`src/rtl/rw_bus_initiator.sv`:
```
// rw_bus_initiator
//   Turns one command from a local requester into a fixed-timing
//   SETUP/ACCESS/WAIT transfer on a simple chip-select bus. It then holds the
//   result in RESP until the requester takes it.
//
//   Ports
//     clk, reset_b              clock, async active-low reset
//     cmd_valid/ready           command handshake
//     cmd_write, cmd_addr, cmd_wdata   command fields
//     resp_valid/ready          response handshake
//     resp_write, resp_rdata    response fields (rdata is 0 for writes)
//     cs, write, bus_addr, bus_wdata, bus_rdata   responder bus
//     busy                      any state other than IDLE
//     xfer_count                completed transfers, wraps at 16 bits
module rw_bus_initiator #(
    parameter int AW = 8,
    parameter int DW = 8
) (
    input  logic          clk,
    input  logic          reset_b,
    input  logic          cmd_valid,
    output logic          cmd_ready,
    input  logic          cmd_write,
    input  logic [AW-1:0] cmd_addr,
    input  logic [DW-1:0] cmd_wdata,
    output logic          resp_valid,
    input  logic          resp_ready,
    output logic          resp_write,
    output logic [DW-1:0] resp_rdata,
    output logic          cs,
    output logic          write,
    output logic [AW-1:0] bus_addr,
    output logic [DW-1:0] bus_wdata,
    input  logic [DW-1:0] bus_rdata,
    output logic          busy,
    output logic [15:0]   xfer_count
);

    typedef enum logic [2:0] {
        IDLE   = 3'd0,
        SETUP  = 3'd1,
        ACCESS = 3'd2,
        WAIT   = 3'd3,
        RESP   = 3'd4
    } state_t;

    state_t state;

    // cmd_ready is gated by reset_b. The state register already reads IDLE
    // while reset is held, but no command may be offered until release.
    assign cmd_ready = (state == IDLE) && reset_b;

    // Bus and handshake outputs are registered alongside the state. Each one
    // is loaded with the value its next state needs.
    always_ff @(posedge clk or negedge reset_b) begin
        if (!reset_b) begin
            state      <= IDLE;
            cs         <= 1'b0;
            write      <= 1'b0;
            resp_valid <= 1'b0;
            resp_write <= 1'b0;
            resp_rdata <= '0;
            bus_addr   <= '0;
            bus_wdata  <= '0;
            busy       <= 1'b0;
            xfer_count <= 16'd0;
        end else begin
            case (state)
                IDLE: begin
                    if (cmd_valid) begin
                        state     <= SETUP;
                        cs        <= 1'b1;
                        write     <= cmd_write;
                        bus_addr  <= cmd_addr;
                        bus_wdata <= cmd_wdata;
                        busy      <= 1'b1;
                    end
                end
                SETUP: begin
                    state <= ACCESS;
                end
                ACCESS: begin
                    state <= WAIT;
                    cs    <= 1'b0;
                end
                WAIT: begin
                    // write still carries the latched type here. The response
                    // takes it before it is dropped for RESP.
                    state      <= RESP;
                    write      <= 1'b0;
                    resp_valid <= 1'b1;
                    resp_write <= write;
                    resp_rdata <= write ? '0 : bus_rdata;
                end
                RESP: begin
                    if (resp_ready) begin
                        state      <= IDLE;
                        resp_valid <= 1'b0;
                        busy       <= 1'b0;
                        xfer_count <= xfer_count + 16'd1;
                    end
                end
                default: begin
                    state      <= IDLE;
                    cs         <= 1'b0;
                    write      <= 1'b0;
                    resp_valid <= 1'b0;
                    busy       <= 1'b0;
                end
            endcase
        end
    end

endmodule

```
`config.mk`:
```
export PLATFORM = ihp-sg13g2
export DESIGN_NAME = rw_bus_initiator
export DESIGN_NICKNAME = d
export VERILOG_FILES = /design/src/rtl/rw_bus_initiator.sv
export SDC_FILE = /design/constraint.sdc
export NUM_CORES = 1
export LEC_CHECK = 0
export BUFFER_PORTS_ARGS = -buffer_cell sg13g2_buf_2
export CORE_ASPECT_RATIO = 0.9
export CORE_UTILIZATION = 47
export CTS_BUF_LIST = sg13g2_buf_4 sg13g2_buf_8
export DETAILED_ROUTE_END_ITERATION = 10
export PLACE_DENSITY = 0.79
export SLEW_MARGIN = 20
export SYNTH_ARGS = -nofsm -noshare
export SYNTH_HDL_FRONTEND = slang
export SYNTH_SLANG_ARGS = --single-unit
```
`constraint.sdc`:
```
create_clock -name clk -period 1.16 [get_ports clk]
set_clock_uncertainty 0.05 [all_clocks]
set_input_delay 0.232 -clock clk [delete_from_list [all_inputs] [get_ports clk]]
set_output_delay 0.232 -clock clk [all_outputs]
set_load 0.05 [all_outputs]
```
==> impl_metrics.csv, run 1 <==
group,metric,value,unit
grt,grt_pass1_wl,10200,µm
min_path,hold_depth,3,
drt,ant_nets,0,
drt,wl_metal2,3300,µm
sta,fin_ws,0.0623,ns
grt,grt_max_degree,9,
worst_setup_path,reg2reg_depth,5,
clocking,cts_buffers,9,
layout,fin_util,0.631,
grt,grt_pass1_vias,1617,
sta,fmax,911,MHz
floorplan,die_w,128,µm
drt,wl_per_cell,24.2,µm
sta,maxSlewViolCount,0,
sta,drv_fanout,0,
floorplan,initial_utilization,0.499,
placed_design,gp_congestion,0.566,
worst_setup_path,cp-end-kind,"primary output",
worst_setup_path,cp_max_fo,5,
logic_synthesis,synth.distinct_cells,27,
logic_synthesis,syn-cell-area,3690,µm²
power_and_ir_drop,max-vdd-ir-drop,13300,µV
clocking,clk_latency,0.24,ns
worst_setup_path,crit_path_start_kind,"flop",
logic_synthesis,synth-seq-cells,48,
layout,drive_above_1_share,0.361,
logic_synthesis,synth_top_area_cell,"dfrbpq_1",
worst_setup_path,critPathArrivalTime,0.82,ns
placed_design,placement.cell_area,4470,µm²
drt,drt_iter0_drc,29,
floorplan,core,7390,µm²
clocking,cts_htree_levels,3,
logic_synthesis,syn_inst,168,
logic_synthesis,yosys_warnings,1,
placed_design,port_buffers,74,
power_and_ir_drop,powerDensity,1310,nW/µm²
grt,grtUsageTotal,0.0621,
drt,via_per_inst,5.26,
placed_design,place_ws,0.0116,ns
clocking,cts.path.max_buffers,2,
power_and_ir_drop,total_power,6.11,mW
run_status,status,"finished, final reports clean",
drt,totalWireLength,6620,µm
logic_synthesis,synth.area.top_cells,"dfrbpq_1, mux2_1, nand2_1",
sta,post-route-period-util,0.946,
clocking,clock-sinks,48,
layout,diodes,0,
drt,num_vias,1440,
layout,design_area,4660,µm²
sta,whs,0.118,ns
worst_setup_path,slowest_stage,"dfrbpq_1",
drt,drc,0,
layout,final_cell_mix,"buf_2, dfrbpq_1, nand2_1",
layout,n_fill_cell,379,
logic_synthesis,yosys.area.top_type_share,0.637,
floorplan,fp-row-count,21,
logic_synthesis,postSynthAreaPerCell,22.0,µm²
worst_setup_path,crit_family,"simple AND/OR/NAND/NOR gates",
min_path,hold_path_class,"in2reg",
sta,finalHoldViolCount,0,
sta,tns,0,ns
floorplan,ios,75,
floorplan,taps,0,
layout,fin_nets,300,
sta,slew_headroom,0.908,
power_and_ir_drop,p_leak,200,nW
logic_synthesis,yosysSeqAreaShare,0.637,
drt,routed.top_layer,"Metal4",
grt,antenna_found_initial,0,
sta,tightest_slew,0.231,ns
sta,period_minus_slack,1.10,ns
drt,route.metal4.wl,28,µm
job,drv_cap,0,
worst_setup_path,path_cells,"or2_2 -> nor3_2 -> buf_8",
sta,grt_setup_unrepaired,"true",
worst_setup_path,crit_cells,3,
floorplan,die_area,15300,µm²
worst_setup_path,worst_path_largest_cell_delay,0.18,ns
layout,final_cells,274,
logic_synthesis,syn_nets,197,
drt,first_pass_iters,4,
sta,setup_viol_count_final,0,
layout,final_common_cell,"buf_2",
worst_setup_path,path_buf_inv,1,
worst_setup_path,crit_type,"reg2out",
placed_design,dp.cells,259,
worst_setup_path,worstPathRequired,0.88,ns
drt,wl_metal3,3290,µm
clocking,clkTransAtPathRegs,0.05,ns
floorplan,die_y,119,µm
clocking,cts_tree,"built",
layout,area_delta_synth_final,26.4,%
grt,grt-ovfl-total,0,
placed_design,hpwlAfterDp,5400,µm
clocking,root_buffer,"buf_4",
## power by group
| group | switching [mW] | internal, mW |
|---|---|---|
| clock network | 0.345 | 0.298 |
| registers | 0.215 | 3.05 |
| logic | 1.43 | 0.768 |
| total | 1.99 | 4.12 |
## timing repair
| item | 4_1_cts | 5_1_grt |
|---|---|---|
| endpoints found under the setup margin | 0 | 2 |
| hold buffers | 0 | 0 |
| resized for setup | 0 | 6 |
| setup buffers | 0 | 1 |
## kinds of logic (layout without fill, tap and decap cells)
group / count (synthesis) / after routing / synth area share
flops: 48 / 48 / 0.637
simple gates: 62 / 62 / 0.144
compound gates: 16 / 16 / 0.0394
buf+inv: 9 / 115 / 0.0334
xor+xnor: 17 / 17 / 0.0669
mux: 16 / 16 / 0.0787
## area by class of cell
| class | count | area (µm²) | share of cell area |
|---|---|---|---|
| clock buffer | 9 | 131 | 0.0280 |
| clock inverter | 5 | 27.2 | 0.00584 |
| inverter | 3 | 16.3 | 0.00350 |
| multi-input combinational | 111 | 1220 | 0.263 |
| sequential | 48 | 2360 | 0.506 |
| timing repair buffer | 98 | 904 | 0.194 |
## synth_stat cells
cell      instances
buf_4             1
nand2_1          32
nor4_1            1
or2_2             1
mux2_1           16
dfrbpq_1         48
xor2_1            3
o21ai_1          13
nand2b_1          1
nor2_1            5
nor2b_1           2
buf_8             1
nand3_1           6
and4_1            1
inv_1             3
buf_2             1
and3_1            1
xnor2_1          14
a21oi_1           3
nand4_1           3
nand2_2           1
nor3_1            4
buf_16            1
nand3b_1          1
nor4_2            1
and2_1            2
buf_1             2
## tightest hold or removal path: stages
cell and delay (ns):
buf_2 0.06, nand2_1 0.04, o21ai_1 0.05
## flip-flops by register name, indices dropped and copies added (netlist names)
name	count
bus_wdata	8
resp_write	1
resp_rdata	8
xfer_count	16
state	3
bus_addr	8
write	1
cs	1
resp_valid	1
busy	1
## final timing paths
kind / end / from / slack [ns]
setup / recovery: cmd_ready / state[1]$_DFFE_PN0P_ / 0.06
min in group asynchronous: bus_wdata[2]$_DFFE_PN0P_ / reset_b / 0.15
setup reg to reg: bus_wdata[4]$_DFFE_PN0P_ / state[1]$_DFFE_PN0P_ / 0.09
hold reg to reg: xfer_count[15]$_DFFE_PN0P_ / xfer_count[15]$_DFFE_PN0P_ / 0.23
hold / removal: resp_rdata[5]$_DFFE_PN0P_ / bus_rdata[5] / 0.12
max in group asynchronous: xfer_count[12]$_DFFE_PN0P_ / reset_b / 0.50
## routing by layer
layer / up-vias / GRT usage
Metal1: 812 / -
Metal3: 8 / 0.110
Metal5: - / 0
Metal2: 620 / 0.141
Metal4: 0 / 0
(Power assumes the default switching activity.)
==> run 2, diff against run 1 <==
--- a/config.mk
+++ b/config.mk
@@ -7,6 +7,7 @@
 export LEC_CHECK = 0
 export BUFFER_PORTS_ARGS = -buffer_cell sg13g2_buf_2
 export CORE_ASPECT_RATIO = 0.9
+export CORE_MARGIN = 17
 export CORE_UTILIZATION = 47
 export CTS_BUF_LIST = sg13g2_buf_4 sg13g2_buf_8
 export DETAILED_ROUTE_END_ITERATION = 10
==> run 2 against run 1 <==
Against the previous run:
- final cell count rose by 1.5%
- final area about the same
- total power fell by 0.16%
- critical path depth unchanged
- die area shrank 1.6%
- hold slack improved by 0.0091 ns
- sequential share of layout area is essentially flat
- wire length grew 2.4%
- global-route usage is 0.14 points higher
- core utilization grew 0.28 points
==> impl_metrics.csv, run 2 (synthesis results as in run 1) <==
group,metric,value,unit
drt,totalWireLength,6780,µm
worst_setup_path,crit_path_start_kind,"flop",
drt,route.metal4.wl,36,µm
grt,grt_max_degree,9,
power_and_ir_drop,intPower,4.10,mW
drt,drt_iter0_drc,46,
layout,area_delta_synth_final,26.3,%
grt,grtUsageTotal,0.0635,
sta,setup_viol_count_final,0,
sta,fin_ws,0.0697,ns
layout,drive_above_1_share,0.356,
sta,drv_fanout,0,
floorplan,die_w,127,µm
clocking,clock-sinks,48,
layout,final_cell_mix,"buf_2, dfrbpq_1, nand2_1",
floorplan,fp-row-count,21,
power_and_ir_drop,switchingPower,2.00,mW
placed_design,place_ws,0.0442,ns
grt,antenna_found_initial,0,
layout,diodes,0,
placed_design,gp_congestion,0.529,
layout,final_common_cell,"buf_2",
drt,via_per_inst,5.41,
grt,grt_pass1_wl,10500,µm
clocking,cts_htree_levels,3,
clocking,cts_buffers,9,
worst_setup_path,worstPathRequired,0.88,ns
drt,first_pass_iters,4,
power_and_ir_drop,clockPowerShare,0.109,
floorplan,initial_utilization,0.502,
drt,routed.top_layer,"Metal4",
clocking,clk_latency,0.23,ns
clocking,cts_tree,"built",
power_and_ir_drop,p_leak,196,nW
power_and_ir_drop,comb_power_share,0.356,
sta,fmax,917,MHz
clocking,holdBufCountCts,0,
sta,tns,0,ns
grt,grt-ovfl-total,0,
power_and_ir_drop,powerDensity,1310,nW/µm²
drt,wl_per_cell,24.4,µm
placed_design,hpwlAfterDp,5450,µm
worst_setup_path,cp_max_fo,5,
floorplan,taps,0,
power_and_ir_drop,max-vdd-ir-drop,15300,µV
grt,grt_pass1_vias,1639,
layout,largest-register,"xfer_count",
clocking,clkTransAtPathRegs,0.05,ns
worst_setup_path,critPathArrivalTime,0.81,ns
power_and_ir_drop,seqPwrFrac,0.535,
worst_setup_path,crit_type,"reg2out",
sta,tightest_slew,0.221,ns
run_status,status,"finished, final reports clean",
power_and_ir_drop,total_power,6.10,mW
sta,whs,0.127,ns
sta,maxSlewViolCount,0,
drt,wl_metal2,3700,µm
min_path,hold_path_class,"in2reg",
drt,wl_metal3,3050,µm
sta,post-route-period-util,0.940,
placed_design,port_buffers,74,
sta,finalHoldViolCount,0,
floorplan,core,7350,µm²
clocking,root_buffer,"buf_4",
floorplan,ios,75,
drt,ant_nets,0,
floorplan,die_area,15000,µm²
worst_setup_path,cp-end-kind,"primary output",
layout,fin_nets,302,
drt,num_vias,1503,
sta,slew_headroom,0.912,
layout,largest_reg_flops,16,
power_and_ir_drop,switching_share,0.327,
drt,drc,0,
layout,fin_util,0.634,
sta,period_minus_slack,1.09,ns
job,drv_cap,0,
floorplan,die_y,118,µm
clocking,cts.path.max_buffers,2,
run 2: worst paths after layout:
path / from / slack (ns) / depth (start not counted) / endpoint
min in group asynchronous: reset_b / 0.18 / 1 / bus_wdata[3]$_DFFE_PN0P_
worst max register to register: xfer_count[2]$_DFFE_PN0P_ / 0.09 / 6 / xfer_count[6]$_DFFE_PN0P_
worst min register to register: xfer_count[15]$_DFFE_PN0P_ / 0.23 / 1 / xfer_count[15]$_DFFE_PN0P_
worst min-delay path: bus_rdata[3] / 0.13 / 3 / resp_rdata[3]$_DFFE_PN0P_
worst max-delay path: state[1]$_DFFE_PN0P_ / 0.07 / 3 / cmd_ready
max in group asynchronous: reset_b / 0.42 / 3 / state[0]$_DFFE_PN0P_
run 2: worst max-delay path, stage by stage (launching register included):
cell	delay, ns
dfrbpq_1	0.18
or2_2	0.16
nor3_2	0.11
buf_8	0.12
run 2: per-stage QoR:
step / instances / cell area [µm²]
after floorplan: 168 / 3700
after global placement: 260 / 4450
after detailed placement: 260 / 4450
final: 278 / 4660
after CTS: 276 / 4620
after global routing: 278 / 4660
run 2: area by class of cell:
type / count / area (µm²)
multi-input combinational: 111 / 1220
timing repair buffer: 100 / 893
fill: 375 / 2690
inverter: 3 / 16.3
clock buffer: 9 / 131
clock inverter: 7 / 38.1
sequential: 48 / 2360
run 2: repair_timing:
item	CTS	global route
setup buffers	0	2
gates resized for setup	0	6
endpoints found under the setup margin	0	4
run 2: metal layers:
layer | track usage | up-vias
Metal1 | - | 815
Metal2 | 0.154 | 680
Metal3 | 0.105 | 8
Metal4 | 0 | 0
Metal5 | 0 | -
run 2: power by group through the flow:
stage	combinational, mW	clock (mW)	sequential, mW
floorplan	0.722	0	4.11
global placement	2.15	0	3.28
detailed placement	2.17	0	3.30
CTS	2.17	0.676	3.27
global route	2.32	0.742	3.32
finish	2.17	0.662	3.26
==> run 3, diff against run 2 <==
--- a/config.mk
+++ b/config.mk
@@ -7,11 +7,11 @@
 export LEC_CHECK = 0
 export BUFFER_PORTS_ARGS = -buffer_cell sg13g2_buf_2
 export CORE_ASPECT_RATIO = 0.9
-export CORE_MARGIN = 17
 export CORE_UTILIZATION = 47
 export CTS_BUF_LIST = sg13g2_buf_4 sg13g2_buf_8
 export DETAILED_ROUTE_END_ITERATION = 10
 export PLACE_DENSITY = 0.79
+export REMOVE_ABC_BUFFERS = 1
 export SLEW_MARGIN = 20
 export SYNTH_ARGS = -nofsm -noshare
 export SYNTH_HDL_FRONTEND = slang
==> run 3 against run 2 <==
Against the previous run:
- via count is 0.20% lower
- register-to-register slack got worse by 0.03 ns
- combinational power rose by 3%
- clock-buffer cell count is the same
- hold slack worse by 0.0056 ns
- non-clock buffer count increased by 11
- sequential share of layout area down 0.87 points
- setup slack worse by 0.011 ns
- final cell count is 1.4% higher
- core utilization rose by 0.73 points
- total power fell by 0.11%
- critical path type is now reg2reg
- largest cell class unchanged
==> impl_metrics.csv, run 3 (synthesis results as in run 1) <==
group,metric,value,unit
power_and_ir_drop,p_leak,194,nW
grt,grt-ovfl-total,0,
worst_setup_path,critPathArrivalTime,1.16,ns
sta,slew_headroom,0.908,
clocking,cts_htree_levels,3,
drt,wl_per_cell,24.8,µm
layout,diodes,0,
layout,area_delta_synth_final,28.4,%
worst_setup_path,r2r_slack,0.06,ns
placed_design,gp_congestion,0.557,
power_and_ir_drop,powerDensity,1290,nW/µm²
grt,antenna_found_initial,0,
floorplan,initial_utilization,0.499,
drt,totalWireLength,6990,µm
worst_setup_path,cp-end-kind,"flop",
floorplan,core,7390,µm²
min_path,hold_path_class,"in2reg",
clocking,clkTransAtPathRegs,0.05,ns
layout,largest-register,"xfer_count",
worst_setup_path,crit_family,"simple AND/OR/NAND/NOR gates",
drt,drc,0,
worst_setup_path,crit_path_start_kind,"flop",
clocking,holdBufCountCts,0,
sta,period_minus_slack,1.10,ns
floorplan,fp-row-count,21,
drt,via_per_inst,5.32,
sta,maxSlewViolCount,0,
job,drv_cap,0,
sta,drv_fanout,0,
drt,first_pass_iters,4,
power_and_ir_drop,max-vdd-ir-drop,15200,µV
sta,fmax,908,MHz
worst_setup_path,slowest_stage,"dfrbpq_2",
power_and_ir_drop,total_power,6.09,mW
drt,num_vias,1500,
layout,fin_util,0.641,
clocking,root_buffer,"buf_4",
layout,n_fill_cell,382,
clocking,cts.path.max_buffers,2,
layout,drive_above_1_share,0.344,
min_path,holdPathEnd,"resp_rdata[6]$_DFFE_PN0P_",
worst_setup_path,crit_cells,6,
drt,drt_iter0_drc,67,
layout,fin_nets,313,
layout,largest_reg_flops,16,
sta,setup_viol_count_final,0,
sta,post-route-period-util,0.950,
placed_design,port_buffers,74,
grt,grt_pass1_wl,10600,µm
run_status,status,"finished, final reports clean",
layout,multi_input_area,1220,µm²
grt,grt_pass1_vias,1621,
clocking,clk_latency,0.23,ns
worst_setup_path,worstPathRequired,1.22,ns
min_path,worstHoldStart,"bus_rdata[6]",
floorplan,die_area,15300,µm²
sta,grt_setup_unrepaired,"true",
worst_setup_path,reg2reg_depth,6,
clocking,cts_buffers,9,
worst_setup_path,crit_type,"reg2reg",
min_path,hold_depth,3,
clocking,clock-sinks,48,
sta,tightest_slew,0.231,ns
layout,final_cell_mix,"buf_2, dfrbpq_1, nand2_1",
worst_setup_path,path_buf_inv,2,
sta,finalHoldViolCount,0,
layout,layout.area.seq,2360,µm²
grt,grt_max_degree,9,
floorplan,ios,75,
worst_setup_path,rr_endpoint,"xfer_count[14]$_DFFE_PN0P_",
worst_setup_path,worst_path_largest_cell_delay,0.21,ns
clocking,cts_tree,"built",
placed_design,hpwlAfterDp,5540,µm
worst_setup_path,path_cells,"nand3_1 -> nor4_2 -> buf_8 -> buf_1 -> nand4_1 -> xnor2_1",
floorplan,die_y,119,µm
floorplan,taps,0,
floorplan,die_w,128,µm
grt,grtUsageTotal,0.0633,
layout,final_common_cell,"buf_2",
worst_setup_path,r2r_start,"xfer_count[3]$_DFFE_PN0P_",
drt,ant_nets,0,
worst_setup_path,cp_max_fo,5,
run 3: cell count changes in the layout (fill, tap and decap cells not counted), sizes merged:
cell / before / now
inv: 10 / 3
buf: 109 / 120
run 3: metal layers:
layer / up-vias / track usage / wire length, µm
Metal1: 837 / - / -
Metal2: 653 / 0.141 / 3500
Metal3: 10 / 0.114 / 3430
Metal4: 0 / 0.000914 / 60
Metal5: - / 0 / 0
run 3: report_power, final:
group	switching [mW]	internal [mW]	total [mW]
sequential	0.200	3.05	3.25
combinational	1.45	0.778	2.23
clock	0.332	0.285	0.617
run 3: worst max path at each step:
stage	start	end	slack, ns
finish	xfer_count[3]$_DFFE_PN0P_	xfer_count[14]$_DFFE_PN0P_	0.06
global route	xfer_count[3]$_DFFE_PN0P_	xfer_count[14]$_DFFE_PN0P_	-0.04
CTS	state[0]$_DFFE_PN0P_	xfer_count[12]$_DFFE_PN0P_	0.01
detailed placement	resp_ready	xfer_count[12]$_DFFE_PN0P_	0.008
global placement	resp_ready	xfer_count[10]$_DFFE_PN0P_	0.04
floorplan	xfer_count[0]$_DFFE_PN0P_	xfer_count[8]$_DFFE_PN0P_	-0.10
run 3: per-stage QoR:
stage	cells	cell area (µm²)	hold WS [ns]	setup WS, ns	setup TNS [ns]
after floorplan	162	3580	0.279	-0.102	-0.589
after detailed placement	262	4470	0.228	0.00841	0
after global routing	282	4740	0.101	-0.0388	-0.0684
after CTS	271	4620	0.111	0.0137	0
final	282	4740	0.121	0.0583	0
after global placement	262	4470	0.220	0.0381	0
run 3: area by class of cell:
type,instances,area share
clock buffers,9,0.0276
inverters,3,0.00345
repair buffers,111,0.213
multi-input cells,111,0.258
flip-flops and latches,48,0.498
run 3: timing repair:
item,4_1_cts,5_1_grt
setup endpoints to repair,1,15
pin swaps,0,5
gates cloned,0,0
resized for setup,2,8
setup buffers,0,11
run 3: worst min-delay path, delay by kind of cell:
kind / cells / cell delay, ns
AND/OR/NAND/NOR: 1 / 0.03
buffers and inverters: 1 / 0.06
AO/OA/AOI/OAI: 1 / 0.05
